[config.mk]
export PLATFORM = ihp-sg13g2
export DESIGN_NAME = membus_arbiter
export DESIGN_NICKNAME = d
export VERILOG_FILES = /design/src/rtl/membus_arbiter_pkg.sv /design/src/rtl/membus_arbiter_rr_arbiter2.sv /design/src/rtl/membus_arbiter.sv
export SDC_FILE = /design/constraint.sdc
export NUM_CORES = 1
export LEC_CHECK = 0
export ABC_CLOCK_PERIOD_IN_PS = 1500
export BUFFER_PORTS_ARGS = -buffer_cell sg13g2_buf_2
export CAP_MARGIN = 25
export CORE_MARGIN = 24
export CORE_UTILIZATION = 34
export CTS_CLUSTER_SIZE = 4
export DETAILED_ROUTE_END_ITERATION = 10
export MAX_ROUTING_LAYER = Metal4
export PLACE_DENSITY_LB_ADDON = 0.05
export SYNTH_ARGS = -nofsm -noshare
export SYNTH_HDL_FRONTEND = slang
export SYNTH_SLANG_ARGS = --single-unit
[constraint.sdc]
create_clock -name i_sys_clk -period 1.5 [get_ports i_sys_clk]
set_input_delay 0.225 -clock i_sys_clk [delete_from_list [all_inputs] [get_ports i_sys_clk]]
set_output_delay 0.225 -clock i_sys_clk [all_outputs]
set_load 0.02 [all_outputs]
[src/rtl/membus_arbiter_pkg.sv]
// membus_arbiter_pkg: shared state encoding, target/direction codes and timing defaults
package membus_arbiter_pkg;
    typedef enum logic [2:0] {S_IDLE, S_ISSUE, S_WAIT, S_DONE, S_RECOVER} state_t;
    localparam logic dev_REG = 1'b0;
    localparam logic dev_MEM = 1'b1;
    localparam logic mode_READ = 1'b0;
    localparam logic mode_WRITE = 1'b1;
    localparam logic [7:0] TIMEOUT_DEFAULT = 8'd64;
    localparam logic [3:0] RECOVER_DEFAULT = 4'd8;
endpackage

[src/rtl/membus_arbiter_rr_arbiter2.sv]
// rr_arbiter2: two-way round-robin grant; the requester not served last wins a tie
module rr_arbiter2 (
    input  logic       i_sys_clk,
    input  logic       i_sys_rst,
    input  logic [1:0] req,
    input  logic       update,
    input  logic       served,
    output logic [1:0] grant
);
    logic last;
    always_ff @(posedge i_sys_clk) begin
        if (i_sys_rst) last <= 1'b1;
        else if (update) last <= served;
    end
    always_comb grant = (&req) ? (last ? 2'b01 : 2'b10) : req;
endmodule

[src/rtl/membus_arbiter.sv]
// membus_arbiter: two-requester arbiter driving a toggle-strobed register/memory bus with timeout recovery
module membus_arbiter
    import membus_arbiter_pkg::*;
#(
    parameter logic [7:0] TIMEOUT_CYCLES = TIMEOUT_DEFAULT,
    parameter logic [3:0] RECOVER_CYCLES = RECOVER_DEFAULT
) (
    input  logic        i_sys_clk,
    input  logic        i_sys_rst,
    input  logic        i_req0,
    input  logic        i_req1,
    input  logic        i_regmem0,
    input  logic        i_regmem1,
    input  logic        i_rw0,
    input  logic        i_rw1,
    input  logic [15:0] i_address0,
    input  logic [15:0] i_address1,
    input  logic [7:0]  i_wdata0,
    input  logic [7:0]  i_wdata1,
    output logic        o_ack0,
    output logic        o_ack1,
    output logic        o_err0,
    output logic        o_err1,
    output logic [7:0]  o_rdata0,
    output logic [7:0]  o_rdata1,
    output logic        o_apulse,
    output logic        o_regmem,
    output logic        o_rw,
    output logic [15:0] o_address,
    output logic [7:0]  o_byte,
    input  logic [7:0]  i_byte,
    input  logic        i_ready,
    output logic [1:0]  o_grant,
    output logic        o_busy
);
    state_t     state;
    logic       own, busy, apulse, upd;
    logic [1:0] win, ack, err;
    logic [7:0] rdata [2];
    logic [7:0] tcnt;
    logic [3:0] rcnt;
    assign upd = state == S_DONE || (state == S_RECOVER && rcnt == RECOVER_CYCLES - 4'd1);
    rr_arbiter2 u_rr (
        .i_sys_clk(i_sys_clk),
        .i_sys_rst(i_sys_rst),
        .req({i_req1, i_req0}),
        .update(upd),
        .served(own),
        .grant(win)
    );
    // apulse is deliberately outside the reset branch so reset never makes a downstream edge
    always_ff @(posedge i_sys_clk) begin
        if (i_sys_rst) begin
            state <= S_IDLE;
            own <= 1'b0;
            busy <= 1'b0;
            o_grant <= 2'b00;
            ack <= 2'b00;
            err <= 2'b00;
            rdata[0] <= 8'h00;
            rdata[1] <= 8'h00;
            tcnt <= 8'h00;
            rcnt <= 4'h0;
            {o_regmem, o_rw, o_address, o_byte} <= '0;
        end else begin
            case (state)
                S_IDLE: if (|win) begin
                    own <= win[1];
                    o_grant <= win;
                    busy <= 1'b1;
                    {o_regmem, o_rw, o_address, o_byte} <= win[1] ?
                        {i_regmem1, i_rw1, i_address1, i_wdata1} : {i_regmem0, i_rw0, i_address0, i_wdata0};
                    state <= S_ISSUE;
                end
                S_ISSUE: begin
                    apulse <= ~apulse;
                    tcnt <= 8'h00;
                    state <= S_WAIT;
                end
                S_WAIT: if (i_ready) begin
                    ack[own] <= 1'b1;
                    if (o_rw == mode_READ) rdata[own] <= i_byte;
                    state <= S_DONE;
                end else if (tcnt + 8'd1 == TIMEOUT_CYCLES) begin
                    ack[own] <= 1'b1;
                    err[own] <= 1'b1;
                    rdata[own] <= 8'h00;
                    tcnt <= tcnt + 8'd1;
                    rcnt <= 4'h0;
                    state <= S_RECOVER;
                end else begin
                    tcnt <= tcnt + 8'd1;
                end
                S_DONE: begin
                    ack <= 2'b00;
                    err <= 2'b00;
                    o_grant <= 2'b00;
                    busy <= 1'b0;
                    state <= S_IDLE;
                end
                S_RECOVER: begin
                    ack <= 2'b00;
                    err <= 2'b00;
                    o_grant <= 2'b00;
                    rcnt <= rcnt + 4'd1;
                    if (rcnt == RECOVER_CYCLES - 4'd1) begin
                        busy <= 1'b0;
                        state <= S_IDLE;
                    end
                end
                default: state <= S_IDLE;
            endcase
        end
    end
    assign o_apulse = apulse;
    assign o_busy = busy;
    assign {o_ack1, o_ack0} = ack;
    assign {o_err1, o_err0} = err;
    assign o_rdata0 = rdata[0];
    assign o_rdata1 = rdata[1];
endmodule

# [After elaboration in Yosys (flattened, before gate mapping)]
# Memory sizes are Yosys's and may differ from the RTL's.
# Cells that the tools add are included.
[totals] n_memories=1 out_inout_bits=50 mem_bits_rw=16 regBits=51 word_cells=99
[memory_table] name="rdata" words=2 width=8 read_ports=2 rd_ports_with_merged_regs=0 write_ports=2 line="membus_arbiter.sv:39" rtl="logic [7:0] rdata [2];"
[op_classes] n_reduce_logical=22 muxes=42 n_bitwise=5 add_sub_neg=2 eq_ne=11 n_lt_le_gt_ge=2
[op_table] cell="$mux W26" n=1
[op_table] cell="$mux W8" n=3
[op_table] cell="$mux W1" n=17
[op_table] cell="$pmux W8 S2" n=1
[op_table] cell="$mux W2" n=7
[op_table] cell="$mux W3" n=4
[op_table] cell="$pmux W2 S2" n=3
[op_table] cell="$pmux W3 S4" n=1
[op_table] cell="$reduce_and A2 Y1" n=6
[op_table] cell="$reduce_and A3 Y1" n=4
[op_table] cell="$add A8 B1 Y8 const B" n=1
[op_table] cell="$eq A8 B7 Y1 const B" n=1
[op_table] cell="$mux W4" n=2
[op_table] cell="$pmux W4 S2" n=1
[op_table] cell="$reduce_bool A2 Y1" n=4
[op_table] cell="$reduce_or A8 Y1" n=1
[op_table] cell="$eq A3 B2 Y1 const B" n=2
[op_table] cell="$ne A2 B2 Y1 const B" n=3
[op_table] cell="$add A4 B1 Y4 const B" n=1
[op_table] cell="$eq A4 B3 Y1 const B" n=1
[op_table] cell="$or A2 B2 Y2" n=2
[op_table] cell="$reduce_or A2 Y1" n=2
[op_table] cell="$eq A3 B1 Y1 const B" n=1
[op_table] cell="$eq A3 B3 Y1 const B" n=1
[op_table] cell="12 further kinds" n=14

# [Longest topological paths before layout]
# Gate-level depths: netlist of run 1.
[logic_depth] word_depth=10 ltp_mapped=7 mapped_depth_nobuf=4

# [Hierarchy]
# A second synthesis of run 1 with hierarchy kept.
[hier_totals] hier_cells=388 area_unflattened_um2=6540.2
[by_module_without_submodules] mod="membus_arbiter" area_per_inst_um2=6424.0 instances=1 cells_per_inst=380
[by_module_without_submodules] mod="rr_arbiter2" area_per_inst_um2=116.1 instances=1 cells_per_inst=8

# [Worst setup path before layout of run 1]
# OpenSTA, ideal clock, no wires.
[synth_timing] kind="register to register" startpoint="register tcnt[0]" endpoint="memory rdata[0][0]" required_ns=1.378 setup_ns=0.122 path_buffers=2 slack_ns=0.444 period_less_slack_ns=1.056 arrival_time_ns=0.934 stages_incl_launch_ff=7 cell_sequence="dfrbpq_1 nand3_1 nor4_2 and2_1 buf_8 buf_16 o21ai_1"
[synth_lines] element="start: declaration" line="membus_arbiter.sv:40" rtl="logic [7:0] tcnt;"
[synth_lines] element="start signal: assignment" line="membus_arbiter.sv:88" rtl="tcnt <= tcnt + 8'd1;"
[synth_lines] element="start signal: assignment" line="membus_arbiter.sv:92" rtl="tcnt <= tcnt + 8'd1;"
[synth_lines] element="end: declaration" line="membus_arbiter.sv:39"

# [Worst setup path after layout of run 1]
[layout_timing] startpoint="register state[1]" endpoint="register tcnt[7]"
[layout_between] elab_chain_cells=3 elab_cells_between_ends=6 cone_classes="eq/ne (3); mux (1); reduce/logical (2)"
[layout_rtl] element="start: declaration" line="membus_arbiter.sv:36" rtl="state_t state;"
[layout_rtl] element="start signal: assignment" line="membus_arbiter.sv:54" rtl="state <= S_IDLE;"
[layout_rtl] element="start signal: assignment" line="membus_arbiter.sv:73" rtl="state <= S_ISSUE;"
[layout_rtl] element="start signal: assignment" line="membus_arbiter.sv:78" rtl="state <= S_WAIT;"
[layout_rtl] element="$eq A3 B2 Y1 or $eq A3 B1 Y1 (tied branches)" line="membus_arbiter.sv:66" rtl="case (state)"
[layout_rtl] element="$ne A2 B2 Y1 (no source line) or $reduce_bool A2 Y1 (tied branches)"
[layout_rtl] element="$reduce_and A2 Y1 (no source line)"
# Parallel ways exist; a longest one is shown, timed or not.
# A chain may end at the register's enable or synchronous reset.

==> flow_summary.json, run 1 <==
{
  "drv_fanout": 1,
  "crit_path_top_delay_cell": "or4_1",
  "drtAntennaViolNets": 0,
  "hold_slack_ns": 0.1369,
  "layout_common_cells": "buf_2 (116), dfrbpq_1 (67), tiehi (67), a21oi_1 (64), o21ai_1 (54)",
  "syn_area_per_cell_um2": 16.32,
  "timing.rr.start": "state[1]",
  "cts_tree": "built",
  "antenna_cells": 0,
  "first_iter_violations": 115,
  "final-setup-viol-count": 0,
  "place.gp.congestion": 0.7226,
  "viasPerCell": 5.460,
  "grt.total_usage_pct": 8.677,
  "hp-class": "input port to flip-flop",
  "yosysWarnings": 1,
  "ys_types": 35,
  "metal3_length_um": 7765,
  "clock-sinks": 67,
  "slew_headroom_pct": 84.45,
  "area_growth_pct": 36.83,
  "cp_cell_sequence": "buf_1 > nor2b_1 > nand2_1 > or4_1 > a21oi_1",
  "worst-setup-path-type": "flip-flop to flip-flop",
  "top_layer_used": "Metal4",
  "initial_core_util_pct": 34.84,
  "cts.htree.levels": 4,
  "ir_drop_mv": 6.830,
  "syn_inst": 403,
  "antenna_found_initial": 0,
  "drv_cap": 0,
  "detail_route.wl_per_cell_um": 25.21,
  "root_buffer": "buf_8",
  "drive_gt1_share_pct": 22.43,
  "insertion_delay_ns": 0.30,
  "violations": "fanout limit",
  "drc_errors": 0,
  "rows": 36,
  "cts_hold_buf": 0,
  "crit_buf_inv": 1,
  "via_count": 3456,
  "grt_max_degree": 17,
  "synth_area_leaders": "dfrbpq_1 (50%), a21oi_1 (8.8%), o21ai_1 (7.4%), and3_1 (5.4%), nand2b_1 (3.2%)",
  "skew_ns": 0.01040,
  "worstPathMaxFanout": 6,
  "startpoint_type": "flip-flop",
  "grt_pass1_wl_um": 24340,
  "final_common_cell": "buf_2",
  "fin_tns_setup_ns": 0,
  "die_h_um": 187.1,
  "critPathLaunch": "state[1]",
  "min_from": "i_sys_rst",
  "fmax_mhz": 821.8,
  "required_ns": 1.67,
  "synth_top_area_cell": "dfrbpq_1",
  "route.layer.metal2.wl_um": 8013,
  "fin_nets": 687,
  "cts_setup_buffers": 0,
  "outcome": "finished, violations left",
  "cts_buffers": 17,
  "core_mm2": 0.01888,
  "rsz0062_at_grt": "no",
  "slew_viol_final": 0,
  "fillers": 1153,
  "overflow": 0,
  "path_delay_family": "simple AND/OR/NAND/NOR gates",
  "ys_seq_area_share_pct": 49.91,
  "grt_pass1_vias": 3732,
  "total_power_uw": 5547,
  "power_density_mw_per_mm2": 616.4,
  "first_pass_iters": 4,
  "fin_crit_sh_pct": 81.13,
  "taps": 0,
  "metal4_wirelength_um": 180,
  "die_area_mm2": 0.03500,
  "ys_ff_latch": 67,
  "period_minus_slack_ns": 1.217,
  "synth.cell_area_mm2": 0.006577,
  "worstMarginPinSlew_ns": 0.3899,
  "port-buffer-count": 114,
  "drt_wl_total_um": 15960,
  "cts.repair.resized": 0,
  "hpwl_um": 12800,
  "final_hold_viol_count": 0,
  "end_kind": "flip-flop",
  "netlist.area_leader.share_pct": 49.91,
  "clockBufferDepth": 2,
  "arrival_ns": 1.39,
  "p_leak_uw": 0.6624,
  "die_w_um": 187.1,
  "clk_pin_slew_worst_paths_ns": 0.03,
  "io_pins": 115,
  "cpPeakStageDelay_ns": 0.24
}
## through the flow
step                      cells  setup WS (ns)  utilization [%]  area (µm²)
final                       633         0.2831            47.67        8999
after global routing        633         0.1306            47.67        8999
after CTS                   633         0.2649            47.67        8999
after detailed placement    603         0.2905            43.33        8179
after global placement      603         0.2823            43.33        8179
after floorplan             469         0.4440                -        7056
## cells in the mapped netlist, drive strengths merged
library cell	number
a21o	1
a21oi	64
a221oi	2
a22oi	18
and2	14
and3	28
buf	29
dfrbpq	67
inv	5
mux2	3
nand2	12
nand2b	23
nand3	17
nand3b	2
nand4	3
nor2	13
nor2b	23
nor3	8
nor4	3
o21ai	54
or2	6
or4	4
tiehi	1
xnor2	1
xor2	2
## final cells by class
class                      instances  area [µm²]  share of cell area, %
sequential                        67        3282                  36.47
multi-input combinational        301        2957                  32.86
timing repair buffer             163        1426                  15.85
clock buffer                      17       749.3                  8.327
tie                               67       486.3                  5.403
clock inverter                    13       70.76                 0.7863
inverter                           5       27.22                 0.3024
## metal layers
metal,global-route usage [%],vias to the layer above
Metal1,-,1875
Metal2,14.34,1543
Metal3,10.95,38
Metal4,0.06514,0
Metal5,-,-
## worst reg2reg max path: cells and delay by family, from the launching register on
kind            cells  stage delay (ns)
simple gates        3             0.69
compound gates      1             0.07
buf+inv             1             0.13
flops               1             0.20
## cell families (layout without fill, tap and decap cells)
family                 count (synthesis)  after routing  synth area share, %
AND/OR/NAND/NOR                      156            156                23.56
other                                  1             67               0.1104
AO/OA/AOI/OAI                        139            139                19.88
flip-flops                            67             67                49.91
XOR/XNOR                               3              3               0.6621
multiplexers                           3              3               0.8553
buffers and inverters                 34            198                5.021
## registers in the layout (all words and copies together) (netlist names), 2 cells and up
register and cells:
o_grant 2, tcnt 8, err 2, o_address 16
state 3, rcnt 4, rdata 16, ack 2
o_byte 8
## path summary, 6_finish.rpt
kind	end	slack, ns	cells after the start
max reg2reg	tcnt[7]	0.28	5
min	state[2]	0.14	2
max	tcnt[7]	0.28	5
min reg2reg	o_apulse	0.28	1
## power by group
group	total, µW	switching [µW]	internal (µW)
clock network	2290	668	1620
logic	598	348	251
registers	2660	59.9	2600
total	5550	1080	4470
No activity file was read; power rests on OpenSTA's default activity.
==> run 2: changes to the inputs <==
Settings changed: ABC_CLOCK_PERIOD_IN_PS 1500 to 1100.
Clock period 1.5 ns to 1.1 ns, I/O delays scaled along.
==> flow_summary.json, run 2 (synthesis results as in run 1) <==
{
  "outcome": "finished, violations left",
  "violations": "fanout limit",
  "cts.htree.levels": 4,
  "overflow": 0,
  "layout.cells.non_filler": 658,
  "place_ws_ns": -0.0001308,
  "clock-sinks": 67,
  "total_power_uw": 7618,
  "end_kind": "flip-flop",
  "worstPathMaxFanout": 8,
  "drt_wl_total_um": 16540,
  "metal4_wirelength_um": 194,
  "cpPeakStageDelay_ns": 0.24,
  "drc_errors": 0,
  "layout_common_cells": "buf_2 (125), tiehi (67), a21oi_1 (64), dfrbpq_1 (64), o21ai_1 (54)",
  "antenna_cells": 0,
  "grt_pass1_vias": 3629,
  "port-buffer-count": 114,
  "root_buffer": "buf_8",
  "grt.total_usage_pct": 8.775,
  "route.layer.metal2.wl_um": 8599,
  "fin_crit_sh_pct": 94.18,
  "cts_buffers": 17,
  "fin_nets": 712,
  "rr_endpoint": "rdata[0][7]",
  "taps": 0,
  "rows": 36,
  "final-setup-viol-count": 0,
  "place.gp.congestion": 0.7088,
  "reg2reg_slack_ns": 0.06,
  "worst-setup-path-type": "flip-flop to flip-flop",
  "drv_cap": 0,
  "clk_pin_slew_worst_paths_ns": 0.03,
  "insertion_delay_ns": 0.29,
  "worstMarginPinSlew_ns": 0.2605,
  "drive_gt1_share_pct": 25.99,
  "fin_tns_setup_ns": 0,
  "hold-path-endpoint": "o_address[9]",
  "path_depth": 5,
  "crit_path_top_delay_cell": "dfrbpq_1",
  "p_leak_uw": 0.6501,
  "setup_ws_ns": 0.06402,
  "ir_drop_mv": 19.54,
  "initial_core_util_pct": 34.84,
  "slew_viol_final": 0,
  "antenna_found_initial": 0,
  "metal3_length_um": 7749,
  "drtAntennaViolNets": 0,
  "first_iter_violations": 190,
  "io_pins": 115,
  "fmax_mhz": 965.3,
  "grt_pass1_wl_um": 24650,
  "final_common_cell": "buf_2",
  "cp_cell_sequence": "or2_1 > nor3_2 > buf_2 > nand2b_1 > o21ai_1",
  "detail_route.wl_per_cell_um": 25.14,
  "viasPerCell": 5.299,
  "arrival_ns": 1.20,
  "cts_tree": "built",
  "path_delay_family": "simple AND/OR/NAND/NOR gates",
  "drv_fanout": 1,
  "crit_buf_inv": 1,
  "hp-class": "input port to flip-flop",
  "hpwl_um": 13340,
  "numPlacedInstances": 624,
  "area_growth_pct": 41.77,
  "period_minus_slack_ns": 1.036,
  "power_density_mw_per_mm2": 817.0,
  "startpoint_type": "flip-flop",
  "timing.rr.start": "state[2]",
  "die_area_mm2": 0.03500,
  "die_w_um": 187.1,
  "hold_path_depth": 3,
  "via_count": 3487,
  "ff2ff_path_depth": 5,
  "core_mm2": 0.01888,
  "required_ns": 1.27,
  "slew_headroom_pct": 89.61,
  "first_pass_iters": 4,
  "final_hold_viol_count": 0,
  "min_from": "i_address0[9]",
  "die_h_um": 187.1,
  "skew_ns": 0.002920,
  "grt_max_degree": 17,
  "clockBufferDepth": 2
}
==> run 2: worst max-delay path by stage <==
stage | endpoint | startpoint
floorplan | rdata[0][0] | tcnt[0]
global placement | tcnt[7] | i_sys_rst
detailed placement | tcnt[7] | i_sys_rst
CTS | tcnt[7] | state[1]
global route | rdata[1][1] | state[2]
finish | rdata[0][7] | state[2]
==> run 2: metrics by stage <==
step                      hold WS [ns]  util [%]  cell area (µm²)
final                          0.08870     49.39             9324
after global routing           0.07813     49.39             9324
after CTS                      0.07344     48.96             9243
after detailed placement        0.2730     44.62             8422
after global placement          0.2785     44.62             8422
after floorplan                 0.2877         -             7056
==> run 2: worst min-delay path: cells and delay by family <==
| kind | cells | cell delay [ns] |
|---|---|---|
| compound gates | 2 | 0.13 |
| buf+inv | 1 | 0.06 |
==> run 2: layer usage <==
layer / track usage [%] / share of wire (%) / vias to the layer above
Metal4: 0 / 1.2 / 0
Metal3: 10.83 / 47 / 53
Metal2: 14.89 / 52 / 1504
Metal1: - / - / 1930
Metal5: - / 0 / -
==> run 2: final cells by class <==
class / count / area (µm²)
timing repair buffer: 188 / 1722
fill: 1140 / 9553
multi-input combinational: 301 / 2981
sequential: 67 / 3288
clock buffer: 17 / 749.3
inverter: 5 / 27.22
tie: 67 / 486.3
clock inverter: 13 / 70.76
==> run 2: power by group <==
| part | switching [µW] | internal (µW) | total [µW] |
|---|---|---|---|
| combinational | 490 | 383 | 873 |
| clock | 902 | 2210 | 3110 |
| sequential | 86.5 | 3550 | 3640 |
| total | 1480 | 6140 | 7620 |
==> run 2: repair_timing <==
item / in CTS / in global routing
endpoints found under the setup margin: 0 / 31
gates resized for setup: 0 / 14
setup buffers: 0 / 4
hold buffers: 0 / 0
==> run 3: changes to the inputs <==
Settings changed: HOLD_SLACK_MARGIN set to 0.15.
==> flow_summary.json, run 3 (synthesis results as in run 1) <==
{
  "core_mm2": 0.01888,
  "end_kind": "flip-flop",
  "drive_gt1_share_pct": 24.34,
  "worstMarginPinSlew_ns": 0.1890,
  "multi_input_area_mm2": 0.002987,
  "ff2ff_path_depth": 5,
  "drv_fanout": 1,
  "setup_ws_ns": 0.05067,
  "insertion_delay_ns": 0.29,
  "power_frac_clock_pct": 40.2,
  "grt_max_degree": 17,
  "cts.htree.levels": 4,
  "via_count": 3773,
  "fillers": 1067,
  "p_leak_uw": 0.6138,
  "area_growth_pct": 56.03,
  "die_h_um": 187.1,
  "port-buffer-count": 114,
  "hpwl_um": 13340,
  "numPlacedInstances": 624,
  "arrival_ns": 1.21,
  "overflow": 0,
  "reg2reg_slack_ns": 0.06,
  "initial_core_util_pct": 34.84,
  "hp-class": "input port to flip-flop",
  "grt_pass1_vias": 3852,
  "violations": "fanout limit",
  "cts_tree": "built",
  "rr_endpoint": "rdata[0][7]",
  "skew_ns": 0.003256,
  "viasPerCell": 5.277,
  "rsz0062_at_grt": "yes",
  "timing.rr.start": "state[2]",
  "slew_viol_final": 0,
  "rows": 36,
  "final-setup-viol-count": 0,
  "fin_tns_setup_ns": 0,
  "grt.total_usage_pct": 9.223,
  "required_ns": 1.26,
  "min_from": "i_address1[1]",
  "final_common_cell": "buf_2",
  "power_density_mw_per_mm2": 755.2,
  "final_hold_viol_count": 0,
  "fin_nets": 769,
  "io_pins": 115,
  "place.gp.congestion": 0.7088,
  "root_buffer": "buf_8",
  "ir_drop_mv": 19.54,
  "slew_headroom_pct": 92.46,
  "combPwrFrac_pct": 12.9,
  "first_pass_iters": 4,
  "antenna_found_initial": 0,
  "drtAntennaViolNets": 0,
  "detail_route.wl_per_cell_um": 24.30,
  "clock-sinks": 67,
  "drv_cap": 0,
  "fmax_mhz": 953.0,
  "clockBufferDepth": 2,
  "worstPathMaxFanout": 8,
  "grt_pass1_wl_um": 26090,
  "place_ws_ns": -0.0001308,
  "cts_buffers": 17,
  "cp-endpoint": "o_byte[1]",
  "antenna_cells": 0,
  "drc_errors": 0,
  "layout.cells.non_filler": 715,
  "layout_common_cells": "buf_2 (126), tiehi (67), a21oi_1 (64), dfrbpq_1 (64), dlygate4sd3_1 (57)",
  "hold_slack_ns": 0.1548,
  "taps": 0,
  "outcome": "finished, violations left",
  "regArea_mm2": 0.003288,
  "die_area_mm2": 0.03500,
  "drt_wl_total_um": 17370,
  "p_sw_share_pct": 19.36,
  "power_frac_seq_pct": 46.9,
  "total_power_uw": 7750,
  "worst-setup-path-type": "input port to flip-flop",
  "netSwitchingPower_uw": 1500,
  "fin_crit_sh_pct": 95.39,
  "startpoint_type": "input port",
  "p_int_uw": 6249,
  "first_iter_violations": 242,
  "clk_pin_slew_worst_paths_ns": 0.03,
  "period_minus_slack_ns": 1.049,
  "critPathLaunch": "i_req0",
  "die_w_um": 187.1
}
run 3: power by group through the flow:
stage,Sequential [µW],Clock [µW],Combinational (µW)
after detailed placement,3660,0,872
after CTS,3640,3180,996
after global placement,3660,0,872
after global routing,3650,3280,1100
after floorplan,3740,0,368
final,3640,3110,1000
run 3: layout make-up:
type	instances	share of cell area, %
Inverter	5	0.2652
Timing Repair Buffer	245	25.87
Clock inverter	13	0.6895
Clock buffer	17	7.302
Tie cell	67	4.738
Sequential cell	67	32.04
Multi-Input combinational cell	301	29.10
run 3: per-stage QoR:
step	area (µm²)	util, %
2_1_floorplan	7056	-
3_3_place_gp	8422	44.62
3_5_place_dp	8422	44.62
4_1_cts	10160	53.81
5_1_grt	10260	54.36
6_report	10260	54.36
run 3: worst min-delay path by stage:
stage              endpoint  slack [ns]  depth (start not counted)
2_1_floorplan    o_grant[0]        0.29                          2
3_3_place_gp       o_apulse        0.28                          1
3_5_place_dp       o_apulse        0.27                          1
4_1_cts            state[1]        0.15                          3
5_1_grt        o_address[6]        0.17                          4
6_report       o_address[1]        0.15                          4
run 3: routing by layer:
| layer | wire [µm] | part of all wire [%] | vias to the layer above | global-route usage, % |
|---|---|---|---|---|
| Metal1 | - | - | 2042 | - |
| Metal2 | 9111 | 52 | 1648 | 16.15 |
| Metal3 | 7820 | 45 | 83 | 10.89 |
| Metal4 | 442 | 2.5 | 0 | 0.1303 |
| Metal5 | 0 | 0 | - | - |
run 3: repair_timing:
item,CTS,global route
hold buffers,56,1
setup endpoints to repair,0,41
resized for setup,0,17
setup buffers,0,4
endpoints found under the hold margin,39,1
run 3: critical path, stage by stage:
cell and delay [ns]:
dlygate4sd3_1 0.36, buf_2 0.09, or2_1 0.14, and2_2 0.11
buf_8 0.09, buf_2 0.11, o21ai_1 0.10, a21oi_1 0.05
